==> src/rtl/decoder_node_clk.sv <==
// Clocked address-decode node for the NoC binary routing tree: captures one packet,
// announces its route on the select channel, then forwards it on Out0 or Out1.
module decoder_node_clk #(
   parameter int                   W         = 9,
   parameter int                   ADDR_LSB  = 5,
   parameter int                   ADDR_BITS = 4,
   parameter logic [ADDR_BITS-1:0] NODE_ADDR = 4'b1100,
   parameter logic [ADDR_BITS-1:0] NODE_MASK = 4'b1100,
   parameter bit                   LEAF      = 1'b1,
   parameter int                   CNT_W     = 16
) (
   input  logic             clk,
   input  logic             reset,
   input  logic [W-1:0]     in_data,
   input  logic             in_valid,
   output logic             in_ready,
   output logic             s_data,
   output logic             s_valid,
   input  logic             s_ready,
   output logic [W-1:0]     out0_data,
   output logic             out0_valid,
   input  logic             out0_ready,
   output logic [W-1:0]     out1_data,
   output logic             out1_valid,
   input  logic             out1_ready,
   input  logic             stat_clr,
   output logic [CNT_W-1:0] cnt0,
   output logic [CNT_W-1:0] cnt1,
   output logic             busy
);

   function automatic int lead_ones(input logic [ADDR_BITS-1:0] m);
      int  n;
      bit  done;
      n    = 0;
      done = 1'b0;
      for (int i = ADDR_BITS - 1; i >= 0; i--) begin
         if (!done && m[i]) n++;
         else               done = 1'b1;
      end
      return n;
   endfunction

   function automatic int count_ones(input logic [ADDR_BITS-1:0] m);
      int n;
      n = 0;
      for (int i = 0; i < ADDR_BITS; i++) n += int'(m[i]);
      return n;
   endfunction

   localparam int K        = lead_ones(NODE_MASK);
   localparam int TEST_BIT = (K < ADDR_BITS) ? (ADDR_BITS - 1 - K) : 0;

   generate
      if ((ADDR_LSB + ADDR_BITS > W) || (count_ones(NODE_MASK) != K)) begin : g_bad_param
         $error("decoder_node_clk: address field exceeds packet or NODE_MASK not prefix form");
      end
   endgenerate

   // Leaf: masked equality picks Out0; branch: first bit below the mask prefix picks the port.
   function automatic logic route_of(input logic [ADDR_BITS-1:0] a);
      if (LEAF)                return ((a & NODE_MASK) == NODE_ADDR) ? 1'b0 : 1'b1;
      else if (K < ADDR_BITS)  return a[TEST_BIT];
      else                     return 1'b1;
   endfunction

   function automatic logic [CNT_W-1:0] sat_inc(input logic [CNT_W-1:0] c);
      return (&c) ? c : c + {{(CNT_W-1){1'b0}}, 1'b1};
   endfunction

   typedef enum logic [1:0] {ST_IDLE, ST_SEL, ST_DATA} state_t;

   state_t                r_state;
   state_t                w_next;
   logic [W-1:0]          r_hold;
   logic                  r_route;
   logic [CNT_W-1:0]      r_cnt0;
   logic [CNT_W-1:0]      r_cnt1;
   logic                  w_capture;
   logic                  w_del0;
   logic                  w_del1;
   logic [ADDR_BITS-1:0]  w_addr;

   assign w_addr = in_data[ADDR_LSB +: ADDR_BITS];

   always_ff @(posedge clk or posedge reset) begin
      if (reset) r_state <= ST_IDLE;
      else       r_state <= w_next;
   end

   always_comb begin
      w_next     = r_state;
      in_ready   = 1'b0;
      s_valid    = 1'b0;
      out0_valid = 1'b0;
      out1_valid = 1'b0;
      w_capture  = 1'b0;
      w_del0     = 1'b0;
      w_del1     = 1'b0;
      case (r_state)
         ST_IDLE: begin
            in_ready = 1'b1;
            if (in_valid) begin
               w_capture = 1'b1;
               w_next    = ST_SEL;
            end
         end
         ST_SEL: begin
            s_valid = 1'b1;
            if (s_ready) w_next = ST_DATA;
         end
         ST_DATA: begin
            if (!r_route) begin
               out0_valid = 1'b1;
               w_del0     = out0_ready;
            end else begin
               out1_valid = 1'b1;
               w_del1     = out1_ready;
            end
            if (w_del0 || w_del1) w_next = ST_IDLE;
         end
         default: w_next = ST_IDLE;
      endcase
   end

   always_ff @(posedge clk or posedge reset) begin
      if (reset) begin
         r_hold  <= '0;
         r_route <= 1'b0;
      end else if (w_capture) begin
         r_hold  <= in_data;
         r_route <= route_of(w_addr);
      end
   end

   // Clear takes priority over a coincident delivery.
   always_ff @(posedge clk or posedge reset) begin
      if (reset) begin
         r_cnt0 <= '0;
         r_cnt1 <= '0;
      end else if (stat_clr) begin
         r_cnt0 <= '0;
         r_cnt1 <= '0;
      end else begin
         if (w_del0) r_cnt0 <= sat_inc(r_cnt0);
         if (w_del1) r_cnt1 <= sat_inc(r_cnt1);
      end
   end

   assign s_data    = r_route;
   assign out0_data = r_hold;
   assign out1_data = r_hold;
   assign cnt0      = r_cnt0;
   assign cnt1      = r_cnt1;
   assign busy      = (r_state != ST_IDLE);

endmodule

==> config.mk <==
export PLATFORM = asap7
export DESIGN_NAME = decoder_node_clk
export DESIGN_NICKNAME = d
export VERILOG_FILES = /design/src/rtl/decoder_node_clk.sv
export SDC_FILE = /design/constraint.sdc
export NUM_CORES = 1
export LEC_CHECK = 0
export ABC_AREA = 1
export BUFFER_PORTS_ARGS = -buffer_cell BUFx4_ASAP7_75t_R
export CORE_ASPECT_RATIO = 0.75
export CORE_UTILIZATION = 50
export CORNER = BC
export CTS_BUF_LIST = BUFx4_ASAP7_75t_R
export DETAILED_ROUTE_END_ITERATION = 8
export PLACE_DENSITY = 0.83
export SLEW_MARGIN = 20
export SYNTH_ARGS = -nofsm -noshare
export SYNTH_HDL_FRONTEND = slang
export SYNTH_SLANG_ARGS = --single-unit
==> constraint.sdc <==
# times in ps, capacitances in fF
create_clock -name clk -period 255 [get_ports clk]
set_input_delay 25.5 -clock clk [delete_from_list [all_inputs] [get_ports clk]]
set_output_delay 25.5 -clock clk [all_outputs]
set_load 2 [all_outputs]
* Word level (Yosys, flattened, before mapping)
Cells that the tools add are included.
** Storage, ports and cells
- Register bits after elaboration :: 44
- Bits in latches :: 0
- Memory bits (writable) :: 0
- Bits in read-only memories :: 0
- Bits of input ports :: 16
- Output and inout bits :: 56
- Word-level logic and storage cells :: 50
- Memories kept :: 0
** Operators by class
- Add/sub/neg operators :: 2
- Multiply operators :: 0
- Divide/modulo/power cells :: 0
- $lt $le $gt $ge :: 0
- Equal/unequal tests :: 8
- Shifts and indexed selects :: 0
- Mux-type cells :: 25
- Bitwise gates (word level) :: 0
- Reduce and logical (&&, ||, !) cells :: 10
** Operators by type and width (count)
- 16-bit two-way mux :: 6
- 16-bit by 1-bit adder with 16-bit output, second input constant :: 2
- 16-bit AND reduction :: 2
- 1-bit two-way mux :: 15
- 2-bit inequality test, second input constant :: 5
- 2-bit two-way mux :: 3
- 2-bit case mux with 3 select lines :: 1
- 2-bit nonzero test :: 3
- 2-bit equality test, second input constant :: 2
- 2-bit AND reduction :: 2
- 3-bit AND reduction :: 1
- 2-bit by 1-bit equality test with 1-bit output, second input constant :: 1
- 2-bit logical NOT :: 1
- 1-bit logical OR :: 1

* Logic depth before layout (Yosys ltp)
Gate-level depths: netlist of run 1.
- Word-level depth :: 5
- Gate-level depth with buffers :: 9
- Mapped depth without buffers :: 8

* Worst setup path after synthesis of run 1
OpenSTA, ideal clock, no wires.
- Kind :: flip-flop to flip-flop
- Start point :: register r_cnt1[0], in the netlist cnt1[0]
- End point :: register r_cnt1[0], in the netlist cnt1[0]
- Setup time :: 6.1 ps
- Data arrival time :: 187.4 ps
- Required time :: 248.9 ps
- Setup slack :: 61.5 ps
- Stages on the path, launching flop included :: 7
- Buffers on the path :: 0
- Clock period less this slack :: 193.5 ps
- Cells stage by stage :: DFFASRHQNx1 -> NOR2x2 -> NAND2x2 -> NOR2x2 -> AOI21x1 -> XOR2x1 -> NOR2x2
** Between the ends
- Longest elaborated chain between the ends :: 4
** RTL lines
- from (decl) :: RTL line 78 : logic [CNT_W-1:0] r_cnt1;
- from (signal assigned) :: RTL line 146 : if (w_del1) r_cnt1 <= sat_inc(r_cnt1);
- 16-bit by 1-bit adder with 16-bit output :: RTL line 68 : return (&c) ? c : c + {{(CNT_W-1){1'b0}}, 1'b1};
- 16-bit two-way mux :: RTL line 68
- 16-bit two-way mux :: RTL line 146
- 16-bit two-way mux :: RTL line 141 : end else if (stat_clr) begin
Several ways; a longest one is shown, not always the timed one. The select of a mux whose other input is x is not followed.
A chain may end at the register's enable or synchronous reset.

* Final worst setup path of run 1
- Start point :: register r_cnt0[0], in the netlist cnt0[0]
- End point :: register r_cnt0[10], in the netlist cnt0[10]
** Between the ends
- Longest elaborated chain between the ends :: 4
** RTL lines
- from (decl) :: RTL line 77 : logic [CNT_W-1:0] r_cnt0;
- from (signal assigned) :: RTL line 145 : if (w_del0) r_cnt0 <= sat_inc(r_cnt0);
- 16-bit by 1-bit adder with 16-bit output :: RTL line 68
- 16-bit two-way mux :: RTL line 68
- 16-bit two-way mux :: RTL line 145
- 16-bit two-way mux :: RTL line 141
Several ways; a longest one is shown, not always the timed one. The select of a mux whose other input is x is not followed.

==> key figures, run 1 <==
Synthesis
  • Netlist cell types: 23
  • Synth top area cells: DFFASRHQNx1 (38%), NAND2x1 (12%), NOR2x1 (10%)
  • Mapped Cells: 342
  • FF+latch count, synth: 44
  • Sequential share of the synthesized area: 0.3826
  • Synth warn: 1
  • Avg Inst Size Synth: 0.1275 µm²
  • Post-Synthesis Cell Area: 43.59 µm²
  • Share of the synthesized area in the top cell type: 0.3826
  • Synth area leader: DFFASRHQNx1

Setup path
  • CP endpoint kind: flip-flop
  • Critical Path RT: 294 ps
  • CP Launch Type: flip-flop
  • Crit Path Category: flip-flop to flip-flop
  • Maximum net fanout on the critical path: 9
  • R2R Setup Slk: 34 ps
  • Worst Path Arrival: 259 ps

STA
  • Max-slew violations: 0
  • Setup TNS: 0 ps
  • Crit share post-route: 0.8660
  • RSZ-0062 raised after global routing: no
  • Max Freq: 4528 MHz
  • Fin. Hold Viols: 0
  • Slew at the pin closest to its max-slew limit: 104.8 ps
  • Slew margin rel.: 0.6726
  • Worst Skew: 3.329 ps
  • Final min period: 220.8 ps
  • Setup-failing EPs final: 0

Clock network
  • CTS tree: done
  • Clock latency on the worst-skew pair: 43 ps
  • Clock sink count: 44
  • Post-CTS Setup Bufs: 0
  • CTS clk-pin slew, worst paths: 21 ps
  • Longest Clk Path Bufs: 2
  • Hold-fix buffers, CTS: 9
  • CTS Buf Count: 5
  • CTS resizes: 0
  • Root buffer cell: BUFx4
  • H-tree depth: 2

Power and ir drop
  • Peak supply drop: 9.642 mV
  • Leak Pwr: 28.22 nW
  • Pwr per Cell Area: 14370 nW/µm²

Global routing
  • Vias in the first global route: 2970
  • Total grt overflow: 0
  • First-pass GRT wire length: 1.362 mm
  • Gr usage total: 0.08066
  • Largest net degree at the start of global routing: 45

Cells and area
  • Fill cell count: 466
  • Area grow syn2layout: 26.12%
  • Leading cell type in the layout, fill and taps excluded: BUFx4
  • Most frequent cells in the layout: BUFx4 (76), NAND2x1 (59), INVx1 (58), NOR2x1 (52)
  • Layout cell share with drive strength beyond 1: 0.2792
  • Final instance area: 54.98 µm²
  • Nets: 477
  • Final core occ: 0.6534
  • Antenna Cells: 0

Floorplan
  • Io pins: 72
  • Die area: 128.9 µm²
  • Core area: 84.14 µm²
  • Initial Utilization: 0.5181
  • Die height: 10.09 µm
  • Cell row count: 29
  • Chip width: 12.78 µm

Placed design
  • Final Wtd Congestion: 0.5367
  • DP HPWL: 654.1 µm
  • I/O Buffers: 71
  • Placed Area: 53.55 µm²

Run
  • Max Cap Viol: 0

Status
  • Outcome: finished, final reports clean

Routing
  • Vias/cell: 6.002
  • # DRC: 0
  • Final WL: 829 µm
  • Drt first pass iters: 3
  • Via Count: 3121
  • Detail Route Antenna Nets: 0
  • DRT iter0 DRCs: 30
  • WL/cell: 1.594 µm

Hold path
  • Hold Crit Class: input pin to flip-flop
[report_power, final]
| group | switching (mW) | total [mW] | internal, mW |
|---|---|---|---|
| Combinational | 0.185 | 0.375 | 0.190 |
| Clock | 0.0950 | 0.150 | 0.0553 |
| Sequential | 0.0395 | 0.265 | 0.225 |
| Total | 0.319 | 0.790 | 0.471 |
[final timing paths]
check	startpoint	end	cells after the start
worst max register to register	cnt0[0]	cnt0[10]	8
worst max-delay path	cnt0[0]	cnt0[10]	8
min in group asynchronous	reset	r_state[1]	3
max in group asynchronous	reset	cnt0[10]	3
worst min register to register	s_data	s_data	1
worst min-delay path	s_ready	r_state[0]	4
[flip-flops by register name (all words and copies together) (netlist names)]
name / count
cnt0: 16
r_state: 2
out0_data: 9
cnt1: 16
s_data: 1
[logic make-up (layout without fill, tap and decap cells)]
| group | count (synthesis) | after routing | share of synthesized area |
|---|---|---|---|
| AO/OA/AOI/OAI | 64 | 64 | 0.1595 |
| AND/OR/NAND/NOR | 138 | 138 | 0.2920 |
| buffers and inverters | 74 | 151 | 0.08696 |
| other | 1 | 44 | 0.001003 |
| flip-flops | 44 | 44 | 0.3826 |
| XOR/XNOR | 21 | 21 | 0.07793 |
[final cells by class]
type / instances / area [µm²] / share of cell area
clock buffers: 5 / 0.5103 / 0.009281
clock inverters: 3 / 0.2624 / 0.004773
inverters: 60 / 2.668 / 0.04853
multi-input cells: 223 / 23.08 / 0.4198
flip-flops and latches: 44 / 16.68 / 0.3034
well taps: 58 / 1.691 / 0.03076
tie cells: 44 / 1.925 / 0.03500
repair buffers: 83 / 8.165 / 0.1485
[critical path: stages (launching register included)]
cell         delay (ps)
DFFASRHQNx1          60
NOR2x2               22
NAND2x2              18
NOR2x2               20
AOI21x1              24
BUFx3                29
INVx3                16
NAND2x1              13
AOI21x1               9
[synth_stat cells, drive strengths merged]
cell       count
AND2           5
AND3           9
AO21          19
AOI21         24
AOI211         1
BUF           14
DFFASRHQN     44
INV           60
NAND2         63
NOR2          59
OA21           1
OAI21         19
OR3            1
OR4            1
TIEHI          1
XOR2          21
[layer usage]
metal,wire length (µm),up-vias,track usage
M2,348,1715,0.1963
M4,78,28,0.02430
M7,0,-,0
M1,-,1217,-
M3,380,161,0.1556
M6,0,0,0
M5,22,0,0.01810
[per-stage QoR]
step	instances	worst slack, ps	power (mW)	hold WS [ps]
after floorplan	385	61.46	0.5138	28.42
after global placement	503	43.38	0.6373	45.82
after detailed placement	503	39.02	0.6439	45.97
after CTS	520	37.27	0.7945	6.658
after global routing	520	27.09	0.8173	6.395
final	520	34.17	0.7902	7.358
No activity file was read; power rests on OpenSTA's default activity.
==> run 2, diff against run 1 <==
--- a/config.mk
+++ b/config.mk
@@ -8,11 +8,11 @@
 export ABC_AREA = 1
 export BUFFER_PORTS_ARGS = -buffer_cell BUFx4_ASAP7_75t_R
 export CORE_ASPECT_RATIO = 0.75
-export CORE_UTILIZATION = 50
+export CORE_UTILIZATION = 57
 export CORNER = BC
 export CTS_BUF_LIST = BUFx4_ASAP7_75t_R
 export DETAILED_ROUTE_END_ITERATION = 8
-export PLACE_DENSITY = 0.83
+export PLACE_DENSITY = 0.92
 export SLEW_MARGIN = 20
 export SYNTH_ARGS = -nofsm -noshare
 export SYNTH_HDL_FRONTEND = slang
==> key figures, run 2 (synthesis gave the netlist of run 1 again) <==
Clock network
  • CTS tree: done (unchanged)
  • CTS Buf Count: 5 (unchanged)
  • Longest Clk Path Bufs: 2 (unchanged)
  • H-tree depth: 2 (unchanged)
  • CTS resizes: 0 (unchanged)
  • CTS clk-pin slew, worst paths: 19 ps (was 21 ps)
  • Root buffer cell: BUFx4 (unchanged)
  • Clock latency on the worst-skew pair: 43 ps (about the same)
  • Clock sink count: 44 (unchanged)

Cells and area
  • Layout cell share with drive strength beyond 1: 0.2792 (unchanged)
  • Fill cell count: 360 (was 466)
  • Nets: 477 (unchanged)
  • Leading cell type in the layout, fill and taps excluded: BUFx4 (unchanged)
  • Most frequent cells in the layout: BUFx4 (76), NAND2x1 (59), INVx1 (58), NOR2x1 (52) (unchanged)
  • Area grow syn2layout: 25.79% (was 26.12%)
  • Antenna Cells: 0 (unchanged)

Setup path
  • Worst path slowest cell: DFFASRHQNx1 (unchanged)
  • Cell Chain, Critical Path: NOR2x2 -> NAND2x2 -> NOR2x2 -> AOI21x1 -> BUFx3 -> INVx3 -> NAND2x1 -> AOI21x1 (unchanged)
  • CP Launch Type: flip-flop (unchanged)
  • Worst path max stage delay: 60 ps (about the same)
  • CP endpoint kind: flip-flop (unchanged)
  • R2R Setup Slk: 31 ps (was 34 ps)
  • Crit Path Category: flip-flop to flip-flop (unchanged)
  • Worst path bufs/invs: 2 (unchanged)
  • CP delay by family, top: simple AND/OR/NAND/NOR gates (unchanged)
  • Critical Path RT: 294 ps (about the same)
  • Worst Path Arrival: 262 ps (was 259 ps)
  • Maximum net fanout on the critical path: 8 (was 9)

Floorplan
  • Chip width: 12.10 µm (was 12.78 µm)
  • Die height: 9.574 µm (was 10.09 µm)
  • Io pins: 72 (unchanged)
  • Initial Utilization: 0.5954 (was 0.5181)
  • Die area: 115.8 µm² (was 128.9 µm²)
  • Core area: 73.22 µm² (was 84.14 µm²)
  • Cell row count: 27 (was 29)

Placed design
  • I/O Buffers: 71 (unchanged)
  • DP HPWL: 657 µm (was 654.1 µm)
  • Pre-CTS setup slack: 35.20 ps (was 39.02 ps)
  • Final Wtd Congestion: 0.5628 (was 0.5367)

Global routing
  • Total grt overflow: 0 (unchanged)
  • Vias in the first global route: 2886 (was 2970)
  • Largest net degree at the start of global routing: 45 (unchanged)
  • First-pass GRT wire length: 1.368 mm (was 1.362 mm)
  • Gr usage total: 0.09072 (was 0.08066)

Routing
  • DRT iter0 DRCs: 36 (was 30)
  • Drt first pass iters: 4 (was 3)
  • Final WL: 815 µm (was 829 µm)
  • WL/cell: 1.579 µm (was 1.594 µm)
  • Detail Route Antenna Nets: 0 (unchanged)
  • Via Count: 3130 (was 3121)
  • Vias/cell: 6.066 (was 6.002)
  • # DRC: 0 (unchanged)

Power and ir drop
  • Internal power: 0.4694 mW (was 0.4707 mW)
  • Seq pwr share: 0.337 (was 0.335)
  • Clock network power share: 0.186 (was 0.190)
  • Net switching power: 0.3154 mW (was 0.3195 mW)
  • Combinational group share of total power: 0.478 (was 0.475)
  • Peak supply drop: 9.840 mV (was 9.642 mV)
  • Total power: 0.7848 mW (was 0.7902 mW)
  • Switching part of the total: 0.4019 (was 0.4043)
  • Pwr per Cell Area: 14310 nW/µm² (was 14370 nW/µm²)
  • Leak Pwr: 28.19 nW (was 28.22 nW)

STA
  • Final min period: 223.6 ps (was 220.8 ps)
  • Slew at the pin closest to its max-slew limit: 105.3 ps (was 104.8 ps)
  • Setup TNS: 0 ps (unchanged)
  • Setup WS post-layout: 31.44 ps (was 34.17 ps)
  • Worst Skew: 2.436 ps (was 3.329 ps)
  • Crit share post-route: 0.8767 (was 0.8660)
  • Max Freq: 4473 MHz (was 4528 MHz)
  • Setup-failing EPs final: 0 (unchanged)
  • Slew margin rel.: 0.6708 (was 0.6726)
  • RSZ-0062 raised after global routing: no (unchanged)
  • Max-slew violations: 0 (unchanged)
  • Fin. Hold Viols: 0 (unchanged)

Hold path
  • Hold Crit Class: input pin to flip-flop (unchanged)

Status
  • Outcome: finished, final reports clean (unchanged)

Run
  • Max Cap Viol: 0 (unchanged)
==> run 2: cell types whose count changed in the layout (fill, tap and decap cells not counted) <==
cell / previous run / this run
INVx2: 1 / 2
INVx4: 1 / 0
==> run 2: worst paths after layout <==
path | startpoint | to | cells after the start
worst max-delay path | cnt0[0] | cnt0[6] | 8
worst min-delay path | stat_clr | cnt0[1] | 2
worst max register to register | cnt0[0] | cnt0[6] | 8
worst min register to register | s_data | s_data | 1
max in group asynchronous | reset | cnt1[7] | 3
min in group asynchronous | reset | cnt0[13] | 3
==> run 2: per-layer routing <==
metal	track usage	vias up	wire length, µm
M1	-	1218	-
M2	0.2272	1682	339
M3	0.1664	206	361
M4	0.03017	24	95
M5	0.01937	0	19
M6	0	0	0
M7	0	-	0
==> run 2: worst reg2reg max path, stage delays in order, from the launching register on <==
cell,delay (ps)
DFFASRHQNx1,60
NOR2x2,23
NAND2x2,19
NOR2x2,20
AOI21x1,28
BUFx3,30
INVx3,17
NAND2x1,14
AOI21x1,9
==> run 2: layout make-up <==
cell class / instances / area (µm²) / share of cell area
clock buffer: 5 / 0.5103 / 0.009306
clock inverter: 3 / 0.2333 / 0.004254
inverter: 60 / 2.668 / 0.04866
multi-input combinational: 223 / 23.08 / 0.4209
sequential: 44 / 16.68 / 0.3042
tap: 54 / 1.575 / 0.02872
tie: 44 / 1.925 / 0.03510
timing repair buffer: 83 / 8.165 / 0.1489
==> run 2: stage by stage <==
stage / hold WS (ps) / utilization / cells / area (µm²)
2_1_floorplan: 28.42 / - / 385 / 45.48
3_3_place_gp: 45.99 / 0.7298 / 499 / 53.44
3_5_place_dp: 46.24 / 0.7298 / 499 / 53.44
4_1_cts: 5.973 / 0.7489 / 516 / 54.84
5_1_grt: 6.460 / 0.7489 / 516 / 54.84
6_report: 6.731 / 0.7489 / 516 / 54.84
==> run 2: repair_timing <==
item                      in CTS  in global routing
setup buffers                  0                  0
hold endpoints to repair       9                  0
hold buffers                   9                  0
==> run 2: power by group through the flow <==
| stage | Clock, mW | Combinational, mW | Sequential, mW |
|---|---|---|---|
| final | 0.146 | 0.375 | 0.264 |
| after global routing | 0.153 | 0.390 | 0.267 |
| after CTS | 0.146 | 0.377 | 0.265 |
| after detailed placement | 0 | 0.373 | 0.270 |
| after global placement | 0 | 0.367 | 0.269 |
| after floorplan | 0 | 0.247 | 0.267 |
==> run 3, diff against run 2 <==
--- a/config.mk
+++ b/config.mk
@@ -5,14 +5,13 @@
 export SDC_FILE = /design/constraint.sdc
 export NUM_CORES = 1
 export LEC_CHECK = 0
-export ABC_AREA = 1
 export BUFFER_PORTS_ARGS = -buffer_cell BUFx4_ASAP7_75t_R
 export CORE_ASPECT_RATIO = 0.75
-export CORE_UTILIZATION = 57
+export CORE_UTILIZATION = 55
 export CORNER = BC
 export CTS_BUF_LIST = BUFx4_ASAP7_75t_R
 export DETAILED_ROUTE_END_ITERATION = 8
-export PLACE_DENSITY = 0.92
+export PLACE_DENSITY = 0.91
 export SLEW_MARGIN = 20
 export SYNTH_ARGS = -nofsm -noshare
 export SYNTH_HDL_FRONTEND = slang
==> key figures, run 3 <==
Status
  • Outcome: finished, final reports clean (unchanged)

Placed design
  • Final Wtd Congestion: 0.5721 (was 0.5628)
  • Placed Instances: 402 (was 499)
  • DP HPWL: 545.2 µm (was 657 µm)
  • I/O Buffers: 71 (unchanged)

Cells and area
  • Area grow syn2layout: 30.83% (was 25.79%)
  • Nets: 382 (was 477)
  • Finished Layout Cells: 417 (was 516)
  • Fill cell count: 296 (was 360)
  • Most frequent cells in the layout: BUFx4 (76), INVx1 (50), DFFASRHQNx1 (44), TIEHIx1 (44), AO21x1 (18) (was BUFx4 (76), NAND2x1 (59), INVx1 (58), NOR2x1 (52))
  • Leading cell type in the layout, fill and taps excluded: BUFx4 (unchanged)
  • Layout cell share with drive strength beyond 1: 0.3815 (was 0.2792)
  • Antenna Cells: 0 (unchanged)

Synthesis
  • Sequential share of the synthesized area: 0.4779 (was 0.3826)
  • Share of flip-flops with an asynchronous set or reset: 1.000 (unchanged)
  • Netlist cell types: 28 (was 23)
  • Share of the synthesized area in the top cell type: 0.4779 (was 0.3826)
  • Synth area leader: DFFASRHQNx1 (unchanged)
  • Synth Flop Type: DFFASRHQNx1 (unchanged)
  • Synth warn: 1 (unchanged)
  • FF+latch count, synth: 44 (unchanged)
  • Post-Synthesis Cell Area: 34.91 µm² (was 43.59 µm²)
  • Top-count cell post-synth: INVx1 (was NAND2x1)
  • Avg Inst Size Synth: 0.1385 µm² (was 0.1275 µm²)
  • Synth top area cells: DFFASRHQNx1 (48%), INVx1 (6.3%), OA211x2 (5.3%) (was DFFASRHQNx1 (38%), NAND2x1 (12%), NOR2x1 (10%))
  • Mapped Cells: 252 (was 342)
  • Synth top cells by count: INVx1 (50), DFFASRHQNx1 (44), AO21x1 (18) (was NAND2x1 (59), INVx1 (58), NOR2x1 (52))

STA
  • Slew at the pin closest to its max-slew limit: 135.3 ps (was 105.3 ps)
  • Fin. Hold Viols: 0 (unchanged)
  • RSZ-0062 raised after global routing: no (unchanged)
  • Final min period: 225.6 ps (was 223.6 ps)
  • Slew margin rel.: 0.5772 (was 0.6708)
  • Max Freq: 4433 MHz (was 4473 MHz)
  • Worst Skew: 3.693 ps (was 2.436 ps)
  • Max-slew violations: 0 (unchanged)
  • Crit share post-route: 0.8846 (was 0.8767)
  • WHS: 0.8039 ps (was 6.731 ps)
  • Setup-failing EPs final: 0 (unchanged)
  • Setup TNS: 0 ps (unchanged)

Routing
  • Vias/cell: 6.470 (was 6.066)
  • Final WL: 692 µm (was 815 µm)
  • WL/cell: 1.659 µm (was 1.579 µm)
  • Via Count: 2698 (was 3130)
  • Drt first pass iters: 3 (was 4)
  • Detail Route Antenna Nets: 0 (unchanged)
  • # DRC: 0 (unchanged)
  • DRT iter0 DRCs: 73 (was 36)

Global routing
  • First-pass GRT wire length: 1.112 mm (was 1.368 mm)
  • Largest net degree at the start of global routing: 25 (was 45)
  • Gr usage total: 0.08635 (was 0.09072)
  • Vias in the first global route: 2441 (was 2886)
  • Total grt overflow: 0 (unchanged)

Clock network
  • CTS tree: done (unchanged)
  • Clock sink count: 44 (unchanged)
  • Longest Clk Path Bufs: 2 (unchanged)
  • Root buffer cell: BUFx4 (unchanged)
  • Clock latency on the worst-skew pair: 43 ps (about the same)
  • CTS clk-pin slew, worst paths: 19 ps (about the same)
  • CTS Buf Count: 5 (unchanged)
  • H-tree depth: 2 (unchanged)

Run
  • Max Cap Viol: 0 (unchanged)

Setup path
  • Worst Path Arrival: 256 ps (was 262 ps)
  • CP endpoint kind: flip-flop (unchanged)
  • Worst path max stage delay: 55 ps (was 60 ps)
  • CP delay by family, top: simple AND/OR/NAND/NOR gates (unchanged)
  • Crit Path Category: flip-flop to flip-flop (unchanged)
  • Maximum net fanout on the critical path: 7 (was 8)
  • Cell Chain, Critical Path: OR5x1 -> OR4x1 -> OR3x1 -> OR3x1 -> AOI21x1 (was NOR2x2 -> NAND2x2 -> NOR2x2 -> AOI21x1 -> BUFx3 -> INVx3 -> NAND2x1 -> AOI21x1)
  • Worst path bufs/invs: 0 (was 2)
  • CP Launch Type: flip-flop (unchanged)
  • Most frequent CP cell: OR3x1
  • Critical Path RT: 286 ps (was 294 ps)
  • Worst path slowest cell: DFFASRHQNx1 (unchanged)

Floorplan
  • Chip width: 11.20 µm (was 12.10 µm)
  • Die height: 8.899 µm (was 9.574 µm)
  • Cell row count: 25 (was 27)
  • Initial Utilization: 0.5666 (was 0.5954)
  • Core area: 61.60 µm² (was 73.22 µm²)
  • Die area: 99.65 µm² (was 115.8 µm²)
  • Io pins: 72 (unchanged)

Hold path
  • Hold Crit Class: input pin to flip-flop (unchanged)

Power and ir drop
  • Peak supply drop: 5.613 mV (was 9.840 mV)
  • Leak Pwr: 23.54 nW (was 28.19 nW)
  • Pwr per Cell Area: 16850 nW/µm² (was 14310 nW/µm²)
## run 3: power breakdown
part	internal, mW	total (mW)	switching [mW]	leakage, nW
clock	0.0536	0.142	0.0888	0.527
combinational	0.197	0.373	0.176	18.4
sequential	0.230	0.254	0.0239	4.63
total	0.481	0.769	0.289	23.5
## run 3: timing repair
item | in CTS | in global routing
resized for setup | 0 | 0
setup buffers | 0 | 0
hold buffers | 1 | 6
endpoints found under the hold margin | 3 | 6
endpoints found under the setup margin | 0 | 0
## run 3: cell families (layout without fill, tap and decap cells)
logic type,count (synthesis),after routing,synth area share
buffers and inverters,69,141,0.1074
XOR/XNOR,4,4,0.01838
AO/OA/AOI/OAI,72,72,0.2264
AND/OR/NAND/NOR,62,62,0.1688
flip-flops,44,44,0.4779
other,1,44,0.001253
## run 3: metrics by stage
step | util | power, mW | setup slack [ps] | area, µm²
2_1_floorplan | - | 0.5051 | 41.43 | 36.79
3_3_place_gp | 0.7212 | 0.6270 | 37.44 | 44.43
3_5_place_dp | 0.7212 | 0.6316 | 31.91 | 44.43
4_1_cts | 0.7342 | 0.7710 | 30.98 | 45.23
5_1_grt | 0.7413 | 0.7925 | 24.91 | 45.66
6_report | 0.7413 | 0.7694 | 29.43 | 45.66
## run 3: final cells by class
type | count | area (µm²) | area share
repair buffers | 83 | 8.252 | 0.1807
tie cells | 44 | 1.925 | 0.04215
clock buffers | 5 | 0.5103 | 0.01117
flip-flops and latches | 44 | 16.68 | 0.3653
inverters | 50 | 2.187 | 0.04789
multi-input cells | 138 | 14.43 | 0.3161
well taps | 50 | 1.458 | 0.03193
clock inverters | 3 | 0.2187 | 0.004789
## run 3: worst paths after layout
check	start	end	slack, ps	cells past startpoint
max	cnt0[1]	cnt0[15]	29	5
min	in_data[1]	out0_data[1]	0.8	2
max reg2reg	cnt0[1]	cnt0[15]	29	5
min reg2reg	cnt1[15]	cnt1[15]	43	1
max in group asynchronous	reset	cnt0[5]	176	3
min in group asynchronous	reset	s_data	18	2
## run 3: layer usage
layer	part of all wire	up-vias	routed length, µm	global-route usage
M1	-	1021	-	-
M2	0.34	1414	238	0.1941
M3	0.49	213	336	0.1672
M4	0.12	50	83	0.03191
M5	0.049	0	34	0.02944
M6	0	0	0	0
M7	0	-	0	0
## run 3: worst register-to-register path: cells and delay by family, from the launching register on
family	cells	stage delay, ps
DFF	1	55
and+or+nand+nor	4	149
AOI/OAI and AO/OA	1	10
